**config.mk**
```make
export PLATFORM = ihp-sg13g2
export DESIGN_NAME = gpio_mmio
export DESIGN_NICKNAME = d
export VERILOG_FILES = /design/src/rtl/gpio_mmio_pkg.sv /design/src/rtl/gpio_channel.sv /design/src/rtl/gpio_mmio.sv
export SDC_FILE = /design/constraint.sdc
export NUM_CORES = 1
export LEC_CHECK = 0
export ABC_CLOCK_PERIOD_IN_PS = 1600
export BUFFER_PORTS_ARGS = -buffer_cell sg13g2_buf_2
export CAP_MARGIN = 20
export CORE_ASPECT_RATIO = 0.7
export CORE_UTILIZATION = 55
export CTS_BUF_LIST = sg13g2_buf_4
export CTS_CLUSTER_DIAMETER = 40
export DETAILED_ROUTE_END_ITERATION = 10
export PLACE_DENSITY_LB_ADDON = 0.05
export SETUP_SLACK_MARGIN = 0.2
export SYNTH_ARGS = -nofsm -noshare
export SYNTH_HDL_FRONTEND = slang
export SYNTH_SLANG_ARGS = --single-unit
```
**constraint.sdc**
```tcl
create_clock -name clk -period 1.6 [get_ports clk]
set_clock_uncertainty 0.1 [all_clocks]
set_input_delay 0.24 -clock clk [delete_from_list [all_inputs] [get_ports clk]]
set_output_delay 0.24 -clock clk [all_outputs]
set_load 0.05 [all_outputs]
```
**src/rtl/gpio_mmio_pkg.sv**
```systemverilog
// Shared register offsets and address-decode helper for the memory-mapped GPIO block.
package gpio_mmio_pkg;

    localparam logic [1:0] OFS_DATA_OUT = 2'd0;
    localparam logic [1:0] OFS_DATA_IN  = 2'd1;
    localparam logic [1:0] OFS_STATUS   = 2'd2;
    localparam logic [1:0] OFS_EN       = 2'd3;

    localparam int CHAN_STRIDE = 16;

    typedef struct packed {
        logic [3:0] chan;
        logic [1:0] reg_sel;
    } decode_t;

    // Byte-offset bits [1:0] never take part in the decode.
    function automatic decode_t decode_offset(input logic [7:2] ofs);
        decode_t d;
        d.chan    = ofs[7:4];
        d.reg_sel = ofs[3:2];
        return d;
    endfunction

endpackage

```
**src/rtl/gpio_channel.sv**
```systemverilog
// One GPIO channel: output latch, input synchroniser, sticky rising-edge status,
// interrupt mask and the per-channel read mux.
module gpio_channel
    import gpio_mmio_pkg::*;
#(
    parameter int GPIO_WIDTH = 8
) (
    input  logic                  clk,
    input  logic                  reset,
    input  logic                  wr_en,
    input  logic [1:0]            reg_sel,
    input  logic [GPIO_WIDTH-1:0] wr_data,
    input  logic [GPIO_WIDTH-1:0] pins,
    output logic [GPIO_WIDTH-1:0] data_out,
    output logic                  irq_partial,
    output logic [GPIO_WIDTH-1:0] rd_data
);

    logic [GPIO_WIDTH-1:0] data_out_q;
    logic [GPIO_WIDTH-1:0] en_q;
    logic [GPIO_WIDTH-1:0] status_q;
    logic [GPIO_WIDTH-1:0] sync1_q;
    logic [GPIO_WIDTH-1:0] sync2_q;
    logic [GPIO_WIDTH-1:0] sync3_q;
    logic [GPIO_WIDTH-1:0] rise;
    logic [GPIO_WIDTH-1:0] w1c;

    assign rise = sync2_q & ~sync3_q;
    assign w1c  = (wr_en && reg_sel == OFS_STATUS) ? wr_data : '0;

    // A rise and a clear on the same bit in one edge leave the flag set.
    always_ff @(posedge clk) begin
        if (reset) begin
            data_out_q <= '0;
            en_q       <= '0;
            status_q   <= '0;
            sync1_q    <= '0;
            sync2_q    <= '0;
            sync3_q    <= '0;
        end else begin
            sync1_q  <= pins;
            sync2_q  <= sync1_q;
            sync3_q  <= sync2_q;
            status_q <= (status_q & ~w1c) | rise;
            if (wr_en && reg_sel == OFS_DATA_OUT) data_out_q <= wr_data;
            if (wr_en && reg_sel == OFS_EN)       en_q       <= wr_data;
        end
    end

    always_comb begin
        rd_data = '0;
        unique case (reg_sel)
            OFS_DATA_OUT: rd_data = data_out_q;
            OFS_DATA_IN:  rd_data = sync2_q;
            OFS_STATUS:   rd_data = status_q;
            OFS_EN:       rd_data = en_q;
            default:      rd_data = '0;
        endcase
    end

    assign data_out    = data_out_q;
    assign irq_partial = |(status_q & en_q);

endmodule

```
**src/rtl/gpio_mmio.sv**
```systemverilog
// Memory-mapped GPIO block: window decode, N_PORTS channel instances, read-data
// return and the registered interrupt request.
module gpio_mmio
    import gpio_mmio_pkg::*;
#(
    parameter int                    DATA_WIDTH = 32,
    parameter int                    GPIO_WIDTH = 8,
    parameter int                    N_PORTS    = 2,
    parameter logic [DATA_WIDTH-1:0] BASE_ADDR  = 32'h1001_0000
) (
    input  logic                          clk,
    input  logic                          reset,
    input  logic [DATA_WIDTH-1:0]         Address_i,
    input  logic                          Write_Enable_i,
    input  logic [DATA_WIDTH-1:0]         Write_Data_i,
    output logic [DATA_WIDTH-1:0]         Read_Data_o,
    output logic                          Hit_o,
    input  logic [N_PORTS*GPIO_WIDTH-1:0] GPIO_i,
    output logic [N_PORTS*GPIO_WIDTH-1:0] GPIO_o,
    output logic                          Irq_o
);

    localparam logic [DATA_WIDTH-1:0] WINDOW = DATA_WIDTH'(CHAN_STRIDE * N_PORTS);

    logic [DATA_WIDTH-1:0] offset;
    decode_t               dec;
    logic                  hit;
    logic [GPIO_WIDTH-1:0] rd_arr [N_PORTS];
    logic [N_PORTS-1:0]    irq_arr;
    logic [GPIO_WIDTH-1:0] rd_sel;
    logic                  irq_q;
    logic                  unused_wdata;

    // Unsigned wrap makes addresses below the base land far outside the window.
    assign offset = Address_i - BASE_ADDR;
    assign dec    = decode_offset(offset[7:2]);
    assign hit    = offset < WINDOW;
    assign Hit_o  = hit;

    assign unused_wdata = ^Write_Data_i;

    for (genvar c = 0; c < N_PORTS; c++) begin : g_chan
        gpio_channel #(
            .GPIO_WIDTH (GPIO_WIDTH)
        ) u_chan (
            .clk         (clk),
            .reset       (reset),
            .wr_en       (Write_Enable_i && hit && dec.chan == 4'(c)),
            .reg_sel     (dec.reg_sel),
            .wr_data     (Write_Data_i[GPIO_WIDTH-1:0]),
            .pins        (GPIO_i[c*GPIO_WIDTH +: GPIO_WIDTH]),
            .data_out    (GPIO_o[c*GPIO_WIDTH +: GPIO_WIDTH]),
            .irq_partial (irq_arr[c]),
            .rd_data     (rd_arr[c])
        );
    end

    always_comb begin
        rd_sel = '0;
        for (int c = 0; c < N_PORTS; c++) begin
            if (dec.chan == 4'(c)) rd_sel = rd_arr[c];
        end
        Read_Data_o = '0;
        if (hit) Read_Data_o[GPIO_WIDTH-1:0] = rd_sel;
    end

    always_ff @(posedge clk) begin
        if (reset) irq_q <= 1'b0;
        else       irq_q <= |irq_arr;
    end

    assign Irq_o = irq_q;

endmodule

```
==> results.yml, run 1 <==
run_status:
  outcome: "finished, violations left"
  violations: "max-fanout violations"
die:
  die_w_um: 183
  die_h_um: 139
  rows: 27
  initial_utilization_pct: 56.0
  ios: 133
  die_area_um2: 25400
  n_tap_cell: 0
  fp.coreArea_um2: 15000
detailed_routing:
  metal2_length_mm: 8.32
  metal4WireLength_um: 442
  drc: 0
  wl_metal3_mm: 7.35
  post_drt_wl_per_cell_um: 24.7
  via_count: 3391
  routed_wl_mm: 16.1
  highest_layer: "Metal4"
  first_pass_iters: 4
  antenna_left: 0
  vias_per_cell: 5.19
  first_iter_violations: 202
timing:
  period_needed_ns: 1.55
  setup_violations: 0
  hold_viol: 0
  hold_ws_ns: 0.0386
  slew_violations: 0
  max_freq_ghz: 0.644
  fin_ws_ns: 0.0482
  drv_fanout: 1
  worst_pin_slew_ns: 0.229
  slew_headroom_pct: 90.9
  period_share_pct: 97.0
  rsz0062_at_grt: "yes"
cts:
  clk_path_buf_depth: 2
  cts.clk_slew.worst_paths_ns: 0.05
  cts_root_buf: "buf_4"
  clk_latency_ns: 0.29
  cts_sinks: 97
  cts_htree_levels: 4
  cts_tree: "done"
  cts_buffers: 17
synth:
  synth_commonest_cells: "97 x dfrbpq_1, 88 x nor2b_1, 42 x buf_1, 32 x mux2_1"
  avgSynthCellArea_um2: 20.3
  synth_warnings: 1
  synth_top_area_share_pct: 56.4
  ys_seq_area_share_pct: 56.4
  ys.flop_type: "dfrbpq_1"
  synth.largest_area_cell: "dfrbpq_1"
  syn-cell-area_um2: 8430
  synth_cells: 415
  synth-seq-cells: 97
  yosysMostFrequentCell: "dfrbpq_1"
  synth.distinct_cells: 25
  synthTopCellsByArea: "dfrbpq_1 56%, nor2b_1 9.5%, mux4_1 7.2%, mux2_1 6.9%, buf_1 3.6%"
worst_setup_path:
  r2r-start: "g_chan[0].u_chan.status_q[1]"
  path_cells: "buf_8 > or4_1 > nor4_2 > nand4_1 > buf_4 > a21oi_2 > buf_8"
  critPathLaunchType: "input port"
  cp-end-kind: "output pin"
  slowest_delay_ns: 0.22
  worstSetupPathType: "in -> out"
  regToRegEndpoint: "Irq_o"
  cp.arrival_ns: 1.21
  cp_slowest_cell: "or4_1"
  cpMostUsedCell: "buf_8"
  required_ns: 1.26
  ff2ff_setup_slack_ns: 0.75
  crit_fanout: 8
  r2r_cells: 4
finish:
  multiInputGateArea_um2: 3180
  area_growth_syn_to_layout_pct: 28.5
  final_cells: 653
  final_nets: 723
  antenna_cells: 0
  layout-drive-gt1-share_pct: 19.8
  fillers: 682
  regArea_um2: 4750
global_route:
  grt_use_total_pct: 8.68
  grt-ovfl-total: 0
  grt_max_degree: 17
  grt_pass1_wl_mm: 24.7
  antenna_found_initial: 0
  grt_pass1_vias: 3473
placed_design:
  dpl.hpwl_mm: 12.2
  routabilityCongestion: 0.511
  port_buffers: 82
  dp.cells: 603
  dp_worst_setup_slack_ns: -0.00381
hold_path:
  hold_depth: 2
  min_from: "reset"
  hold_class: "in -> reg"
  min_to: "g_chan[0].u_chan.sync1_q[2]"
pwr:
  power_w: 0.00468
  p_leak_nw: 330
  vdd_drop_max_mv: 5.16
  power.density_nw_per_um2: 432
flow_run:
  maxCapViolCount: 0
worst max-delay path: cells and delay by family:
| family | cells | cell delay, ns |
|---|---|---|
| buffers and inverters | 3 | 0.33 |
| AO/OA/AOI/OAI | 1 | 0.10 |
| AND/OR/NAND/NOR | 3 | 0.54 |
final cells by class:
cell class / instances / area share (%)
flip-flops and latches: 97 / 43.9
multi-input cells: 246 / 29.4
repair buffers: 138 / 14.7
tie cells: 121 / 8.11
clock buffers: 17 / 2.28
inverters: 19 / 0.955
clock inverters: 15 / 0.754
report_power, final:
group | switching (W) | internal (W)
logic | 0.000184 | 0.000170
clock network | 0.000551 | 0.000417
registers | 0.0000227 | 0.00334
cells by family (layout without fill, tap and decap cells):
family          after synthesis  count (layout)  share of synthesized area (%)
mux                          48              48                           14.1
flops                        97              97                           56.4
compound gates               32              32                           4.65
simple gates                166             166                           18.4
buf+inv                      70             189                           6.24
other cells                   2             121                          0.172
repair_timing:
action	CTS	global route
endpoints found under the hold margin	16	0
setup buffers	1	1
pin swaps	3	1
hold buffers	16	0
resized for setup	20	2
setup endpoints to repair	9	9
per-stage QoR:
| step | cell area [µm²] | setup TNS, ns | util, % |
|---|---|---|---|
| final | 10800 | 0 | 72.0 |
| after global routing | 10800 | -0.273 | 72.0 |
| after CTS | 10800 | 0 | 71.9 |
| after detailed placement | 10000 | -0.00381 | 66.8 |
| after global placement | 10000 | 0 | 66.8 |
| after floorplan | 9340 | 0 | - |
flip-flops by register name, indices dropped and copies added, names as in the netlist:
signal	flops
Irq_o	1
g_chan.u_chan.sync3_q	16
g_chan.u_chan.en_q	16
g_chan.u_chan.sync2_q	16
g_chan.u_chan.status_q	16
g_chan.u_chan.data_out	16
g_chan.u_chan.sync1_q	16
routing by layer:
layer	track usage [%]	vias to the layer above
Metal5	0	-
Metal4	0.0712	0
Metal3	14.1	74
Metal2	21.3	1486
Metal1	-	1831
cell usage in the layout, fill, tap and decap left out:
| cell | n |
|---|---|
| nor3_1 | 1 |
| buf_8 | 13 |
| a21oi_2 | 8 |
| a22oi_1 | 8 |
| tielo | 24 |
| nand4_1 | 6 |
| buf_4 | 23 |
| buf_2 | 82 |
| or4_1 | 2 |
| dfrbpq_1 | 97 |
| mux4_1 | 16 |
| nor4_2 | 2 |
| dlygate4sd3_1 | 16 |
| nand2_1 | 17 |
| nand2b_1 | 19 |
| and2_1 | 17 |
| and4_1 | 3 |
| a221oi_1 | 16 |
| nor4_1 | 8 |
| nor2b_1 | 88 |
| mux2_1 | 32 |
| buf_1 | 20 |
| buf_16 | 1 |
| tiehi | 97 |
| nor2_1 | 2 |
| or3_1 | 1 |
| inv_1 | 34 |
how the worst max path moves through the flow:
stage | from | end | slack (ns) | cells past startpoint
floorplan | Address_i[23] | Read_Data_o[0] | 0.11 | 5
finish | Address_i[14] | Read_Data_o[6] | 0.05 | 7
global placement | Address_i[23] | Read_Data_o[5] | 0.01 | 7
detailed placement | Address_i[23] | Read_Data_o[6] | -0.004 | 7
CTS | Address_i[20] | Read_Data_o[6] | 0.04 | 7
global route | Address_i[14] | Read_Data_o[6] | -0.06 | 7
(Power assumes the default switching activity.)
==> run 2, diff against run 1 <==
--- a/config.mk
+++ b/config.mk
@@ -5,7 +5,7 @@
 export SDC_FILE = /design/constraint.sdc
 export NUM_CORES = 1
 export LEC_CHECK = 0
-export ABC_CLOCK_PERIOD_IN_PS = 1600
+export ABC_CLOCK_PERIOD_IN_PS = 1500
 export BUFFER_PORTS_ARGS = -buffer_cell sg13g2_buf_2
 export CAP_MARGIN = 20
 export CORE_ASPECT_RATIO = 0.7
@@ -13,6 +13,7 @@
 export CTS_BUF_LIST = sg13g2_buf_4
 export CTS_CLUSTER_DIAMETER = 40
 export DETAILED_ROUTE_END_ITERATION = 10
+export HOLD_SLACK_MARGIN = 0.12
 export PLACE_DENSITY_LB_ADDON = 0.05
 export SETUP_SLACK_MARGIN = 0.2
 export SYNTH_ARGS = -nofsm -noshare
==> constraint.sdc (replaced) <==
create_clock -name clk -period 1.5 [get_ports clk]
set_clock_uncertainty 0.1 [all_clocks]
set_input_delay 0.225 -clock clk [delete_from_list [all_inputs] [get_ports clk]]
set_output_delay 0.225 -clock clk [all_outputs]
set_load 0.05 [all_outputs]
==> results.yml, run 2 (same netlist as run 1, synthesis figures left out) <==
worst_setup_path:
  cp-end-kind: "output pin"
  r2r-start: "g_chan[0].u_chan.status_q[1]"
  cp.arrival_ns: 1.16
  cpMostUsedCell: "buf_8"
  critPathTopFamily: "simple AND/OR/NAND/NOR gates"
  crit_fanout: 8
  cp_slowest_cell: "or4_1"
  slowest_delay_ns: 0.21
  critPathLaunchType: "input port"
  required_ns: 1.17
  setup.worst_path.start: "Address_i[14]"
  path_cells: "buf_16 > or4_1 > nor4_2 > nand4_1 > buf_2 > buf_8 > a21oi_2 > buf_8"
  worstSetupPathType: "in -> out"
  crit_buf_inv: 4
die:
  rows: 27
  die_w_um: 183
  ios: 133
  n_tap_cell: 0
  die_area_um2: 25400
  die_h_um: 139
  initial_utilization_pct: 56.0
  fp.coreArea_um2: 15000
cts:
  cts_tree: "done"
  cts_htree_levels: 4
  clk_latency_ns: 0.29
  clk_path_buf_depth: 2
  cts_sinks: 97
  cts_buffers: 17
  cts_root_buf: "buf_4"
  cts.clk_slew.worst_paths_ns: 0.05
finish:
  final_cells: 667
  design_area_um2: 11100
  regArea_um2: 4750
  area_growth_syn_to_layout_pct: 31.7
  multiInputGateArea_um2: 3180
  final_cell_mix: "97 x dfrbpq_1, 97 x tiehi, 88 x nor2b_1"
  fillers: 642
  antenna_cells: 0
  final_nets: 737
  layout-drive-gt1-share_pct: 19.2
timing:
  slew_violations: 0
  setup_violations: 0
  drv_fanout: 1
  hold_ws_ns: 0.162
  hold_viol: 0
  period_share_pct: 98.9
  max_freq_ghz: 0.674
  period_needed_ns: 1.48
  slew_headroom_pct: 91.7
  worst_pin_slew_ns: 0.209
  rsz0062_at_grt: "yes"
global_route:
  grt_use_total_pct: 9.02
  grt-ovfl-total: 0
  grt_max_degree: 17
  antenna_found_initial: 0
  grt_pass1_wl_mm: 25.6
  grt_pass1_vias: 3550
flow_run:
  maxCapViolCount: 0
detailed_routing:
  metal2_length_mm: 8.99
  antenna_left: 0
  metal4WireLength_um: 475
  post_drt_wl_per_cell_um: 25.4
  via_count: 3450
  wl_metal3_mm: 7.48
  routed_wl_mm: 16.9
  vias_per_cell: 5.17
  highest_layer: "Metal4"
  drc: 0
  first_pass_iters: 4
  first_iter_violations: 235
pwr:
  vdd_drop_max_mv: 9.26
  power_w: 0.00501
  power.density_nw_per_um2: 452
  p_leak_nw: 323
placed_design:
  routabilityCongestion: 0.522
  port_buffers: 82
  dp.cells: 603
  place_area_um2: 10100
  dpl.hpwl_mm: 12.8
run_status:
  outcome: "finished, violations left"
  violations: "max-fanout violations"
hold_path:
  min_from: "g_chan[0].u_chan.sync1_q[7]"
  hold_class: "reg -> reg"
-- run 2: cell types whose count changed in the layout (fill, tap and decap cells not counted), sizes merged --
cell,previous run,this run
dlygate4sd3,16,26
buf,139,143
-- run 2: path summary, 6_finish.rpt --
path | end | slack (ns) | cells after the start
setup reg to reg | Irq_o | 0.65 | 4
hold reg to reg | g_chan[0].u_chan.sync2_q[7] | 0.16 | 1
hold / removal | g_chan[0].u_chan.sync2_q[7] | 0.16 | 1
setup / recovery | Read_Data_o[4] | 0.02 | 8
-- run 2: cell type report --
| cell class | instances | area share, % |
|---|---|---|
| clock inverter | 15 | 0.736 |
| tie | 121 | 7.91 |
| clock buffer | 17 | 2.22 |
| timing repair buffer | 152 | 16.7 |
| sequential | 97 | 42.8 |
| inverter | 19 | 0.948 |
| multi-input combinational | 246 | 28.6 |
-- run 2: report_power, final --
part           switching (W)  total (W)  internal [W]
sequential         0.0000248    0.00359       0.00356
combinational       0.000202   0.000401      0.000198
clock               0.000580    0.00103      0.000445
-- run 2: stage by stage --
stage	setup TNS (ns)	worst slack [ns]	util, %
3_3_place_gp	-0.818	-0.0598	66.9
2_1_floorplan	0	0.0447	-
6_report	0	0.0172	73.8
5_1_grt	-0.256	-0.0485	73.8
4_1_cts	-0.215	-0.0399	73.1
3_5_place_dp	-1.50	-0.102	66.9
-- run 2: timing repair --
item | in CTS | in global routing
endpoints found under the hold margin | 34 | 0
pin swaps | 3 | 4
hold buffers | 26 | 0
cloned | 0 | 0
setup buffers | 2 | 4
gates resized for setup | 22 | 6
endpoints found under the setup margin | 9 | 16
-- run 2: worst register-to-register path, stage delays in order (launching register included) --
cell and delay (ns):
dfrbpq_1 0.21, a22oi_1 0.15, nand4_1 0.14, nor2_1 0.08
nor2_1 0.05
-- run 2: per-layer routing --
layer | global-route usage (%) | up-vias
Metal1 | - | 1864
Metal2 | 22.9 | 1514
Metal3 | 14.1 | 72
Metal4 | 0.107 | 0
Metal5 | 0 | -
==> run 3, diff against run 2 <==
--- a/config.mk
+++ b/config.mk
@@ -5,11 +5,14 @@
 export SDC_FILE = /design/constraint.sdc
 export NUM_CORES = 1
 export LEC_CHECK = 0
+export ABC_AREA = 1
 export ABC_CLOCK_PERIOD_IN_PS = 1500
 export BUFFER_PORTS_ARGS = -buffer_cell sg13g2_buf_2
 export CAP_MARGIN = 20
+export CELL_PAD_IN_SITES_DETAIL_PLACEMENT = 1
+export CELL_PAD_IN_SITES_GLOBAL_PLACEMENT = 2
 export CORE_ASPECT_RATIO = 0.7
-export CORE_UTILIZATION = 55
+export CORE_UTILIZATION = 35
 export CTS_BUF_LIST = sg13g2_buf_4
 export CTS_CLUSTER_DIAMETER = 40
 export DETAILED_ROUTE_END_ITERATION = 10
==> results.yml, run 3 <==
synth:
  ys.flop_type: "dfrbpq_1"
  synth_cells: 589
  ys_seq_area_share_pct: 52.4
  synth_top_area_share_pct: 52.4
  avgSynthCellArea_um2: 15.4
  yosysMostFrequentCell: "nand2_1"
  syn-cell-area_um2: 9060
  synthTopCellsByArea: "dfrbpq_1 52%, nor2b_1 9.5%, nand2_1 8.9%, nand4_1 6.5%, a22oi_1 4.8%"
  synth_commonest_cells: "111 x nand2_1, 97 x dfrbpq_1, 95 x nor2b_1, 54 x nand4_1, 51 x inv_1"
  synth_warnings: 1
  synth.distinct_cells: 21
  synth.largest_area_cell: "dfrbpq_1"
  synth-seq-cells: 97
timing:
  slew_violations: 0
  worst_pin_slew_ns: 0.230
  hold_ws_ns: 0.158
  period_share_pct: 91.9
  hold_viol: 0
  slew_headroom_pct: 90.8
  period_needed_ns: 1.38
  setup_tns_ns: 0
  max_freq_ghz: 0.725
  setup_violations: 0
  drv_fanout: 1
  rsz0062_at_grt: "yes"
die:
  die_h_um: 170
  die_area_um2: 38600
  n_tap_cell: 0
  ios: 133
  die_w_um: 227
  initial_utilization_pct: 35.7
  rows: 35
  fp.coreArea_um2: 25400
pwr:
  p_leak_nw: 804
  vdd_drop_max_mv: 6.53
  power.density_nw_per_um2: 406
hold_path:
  min_from: "g_chan[0].u_chan.sync1_q[3]"
  hold_class: "reg -> reg"
  min_to: "g_chan[0].u_chan.sync2_q[3]"
  hold_depth: 1
finish:
  final_cells: 871
  area_growth_syn_to_layout_pct: 38.9
  final_nets: 941
  design_area_um2: 12600
  layout-drive-gt1-share_pct: 24.9
  antenna_cells: 0
  final_cell_mix: "101 x nand2_1, 97 x tiehi, 87 x dfrbpq_1"
  layout_commonest_cell: "nand2_1"
global_route:
  grt_pass1_vias: 4794
  grt_pass1_wl_mm: 34.0
  antenna_found_initial: 0
  grt_use_total_pct: 7.91
  grt-ovfl-total: 0
  grt_max_degree: 17
worst_setup_path:
  path_cells: "buf_16 > nor2b_2 > buf_8 > buf_1 > a22oi_1 > nand2_2 > a22oi_1 > nor2b_2 > buf_8"
  r2r_cells: 6
  worstSetupPathType: "in -> out"
  critPathLaunchType: "input port"
  crit_buf_inv: 4
  cp-end-kind: "output pin"
  regToRegEndpoint: "Irq_o"
  cp_slowest_cell: "a22oi_1"
  crit_fanout: 7
  slowest_delay_ns: 0.16
  cp.depth: 9
  required_ns: 1.17
  critPathTopFamily: "buffers and inverters"
  ff2ff_setup_slack_ns: 0.48
  cp.arrival_ns: 1.05
  r2r-start: "g_chan[1].u_chan.status_q[6]"
cts:
  clk_latency_ns: 0.30
  cts_buffers: 17
  cts_htree_levels: 4
  cts_sinks: 97
  cts_tree: "done"
  clk_path_buf_depth: 2
  cts.clk_slew.worst_paths_ns: 0.05
  cts_root_buf: "buf_4"
detailed_routing:
  drc: 0
  antenna_left: 0
  first_iter_violations: 227
  first_pass_iters: 4
  via_count: 4380
  routed_wl_mm: 22.5
  vias_per_cell: 5.03
  post_drt_wl_per_cell_um: 25.9
placed_design:
  dp.cells: 793
  place_area_um2: 10900
  port_buffers: 82
  dpl.hpwl_mm: 17.7
  routabilityCongestion: 0.460
run_status:
  outcome: "finished, violations left"
  violations: "max-fanout violations"
flow_run:
  maxCapViolCount: 0
-- run 3: changes by cell type in the layout (fill, tap and decap cells not counted), moves of 19 or more --
| cell | change |
|---|---|
| a22oi_1 | +32 |
| buf_1 | +24 |
| inv_1 | +30 |
| mux2_1 | -32 |
| nand2_1 | +84 |
| nand2_2 | +28 |
| nand4_1 | +48 |
| nor2b_2 | +19 |
-- run 3: worst max-delay path by stage --
stage	start	to	slack (ns)
global route	Address_i[15]	Read_Data_o[7]	0.05
floorplan	Address_i[3]	Read_Data_o[2]	0.24
detailed placement	Address_i[3]	Read_Data_o[7]	0.008
finish	Address_i[3]	Read_Data_o[7]	0.12
CTS	g_chan[1].u_chan.en_q[7]	Read_Data_o[7]	0.13
global placement	Address_i[3]	Read_Data_o[7]	0.03
-- run 3: area by class of cell --
type / instances / area [µm²]
Inverter: 52 / 298
Sequential cell: 97 / 4770
Tie cell: 121 / 878
Timing Repair Buffer: 195 / 2770
Fill cell: 1769 / 12800
Clock inverter: 15 / 81.6
Clock buffer: 17 / 247
Multi-Input combinational cell: 374 / 3540
-- run 3: repair_timing --
item | CTS | global route
setup buffers | 15 | 6
pin swaps | 22 | 13
endpoints found under the setup margin | 8 | 43
hold buffers | 25 | 0
endpoints found under the hold margin | 32 | 0
gates resized for setup | 55 | 49
-- run 3: report_power, final --
part,internal [W],switching (W),total [W]
Combinational,0.000200,0.000238,0.000438
Sequential,0.00356,0.0000254,0.00359
Clock,0.000446,0.000633,0.00108
Total,0.00421,0.000897,0.00511
-- run 3: through the flow --
| step | util [%] | total power (W) | setup slack [ns] |
|---|---|---|---|
| global route | 49.6 | 0.00529 | 0.0526 |
| floorplan | - | 0.00385 | 0.235 |
| CTS | 47.5 | 0.00513 | 0.127 |
| detailed placement | 42.7 | 0.00398 | 0.00750 |
| global placement | 42.7 | 0.00397 | 0.0276 |
| finish | 49.6 | 0.00511 | 0.121 |
-- run 3: cells by family after synthesis --
kind of cell    count (synthesis)  synth area share [%]
simple gates                  328                  32.5
other cells                     2                 0.160
compound gates                 46                  5.51
flops                          97                  52.4
buf+inv                       116                  9.39
-- run 3: metal layers --
| metal | GRT usage, % | wire length, µm | vias up |
|---|---|---|---|
| Metal4 | 0 | 205 | 2 |
| Metal3 | 12.7 | 9610 | 42 |
| Metal5 | 0 | 6 | - |
| Metal2 | 19.7 | 12700 | 1940 |
| Metal1 | - | - | 2396 |
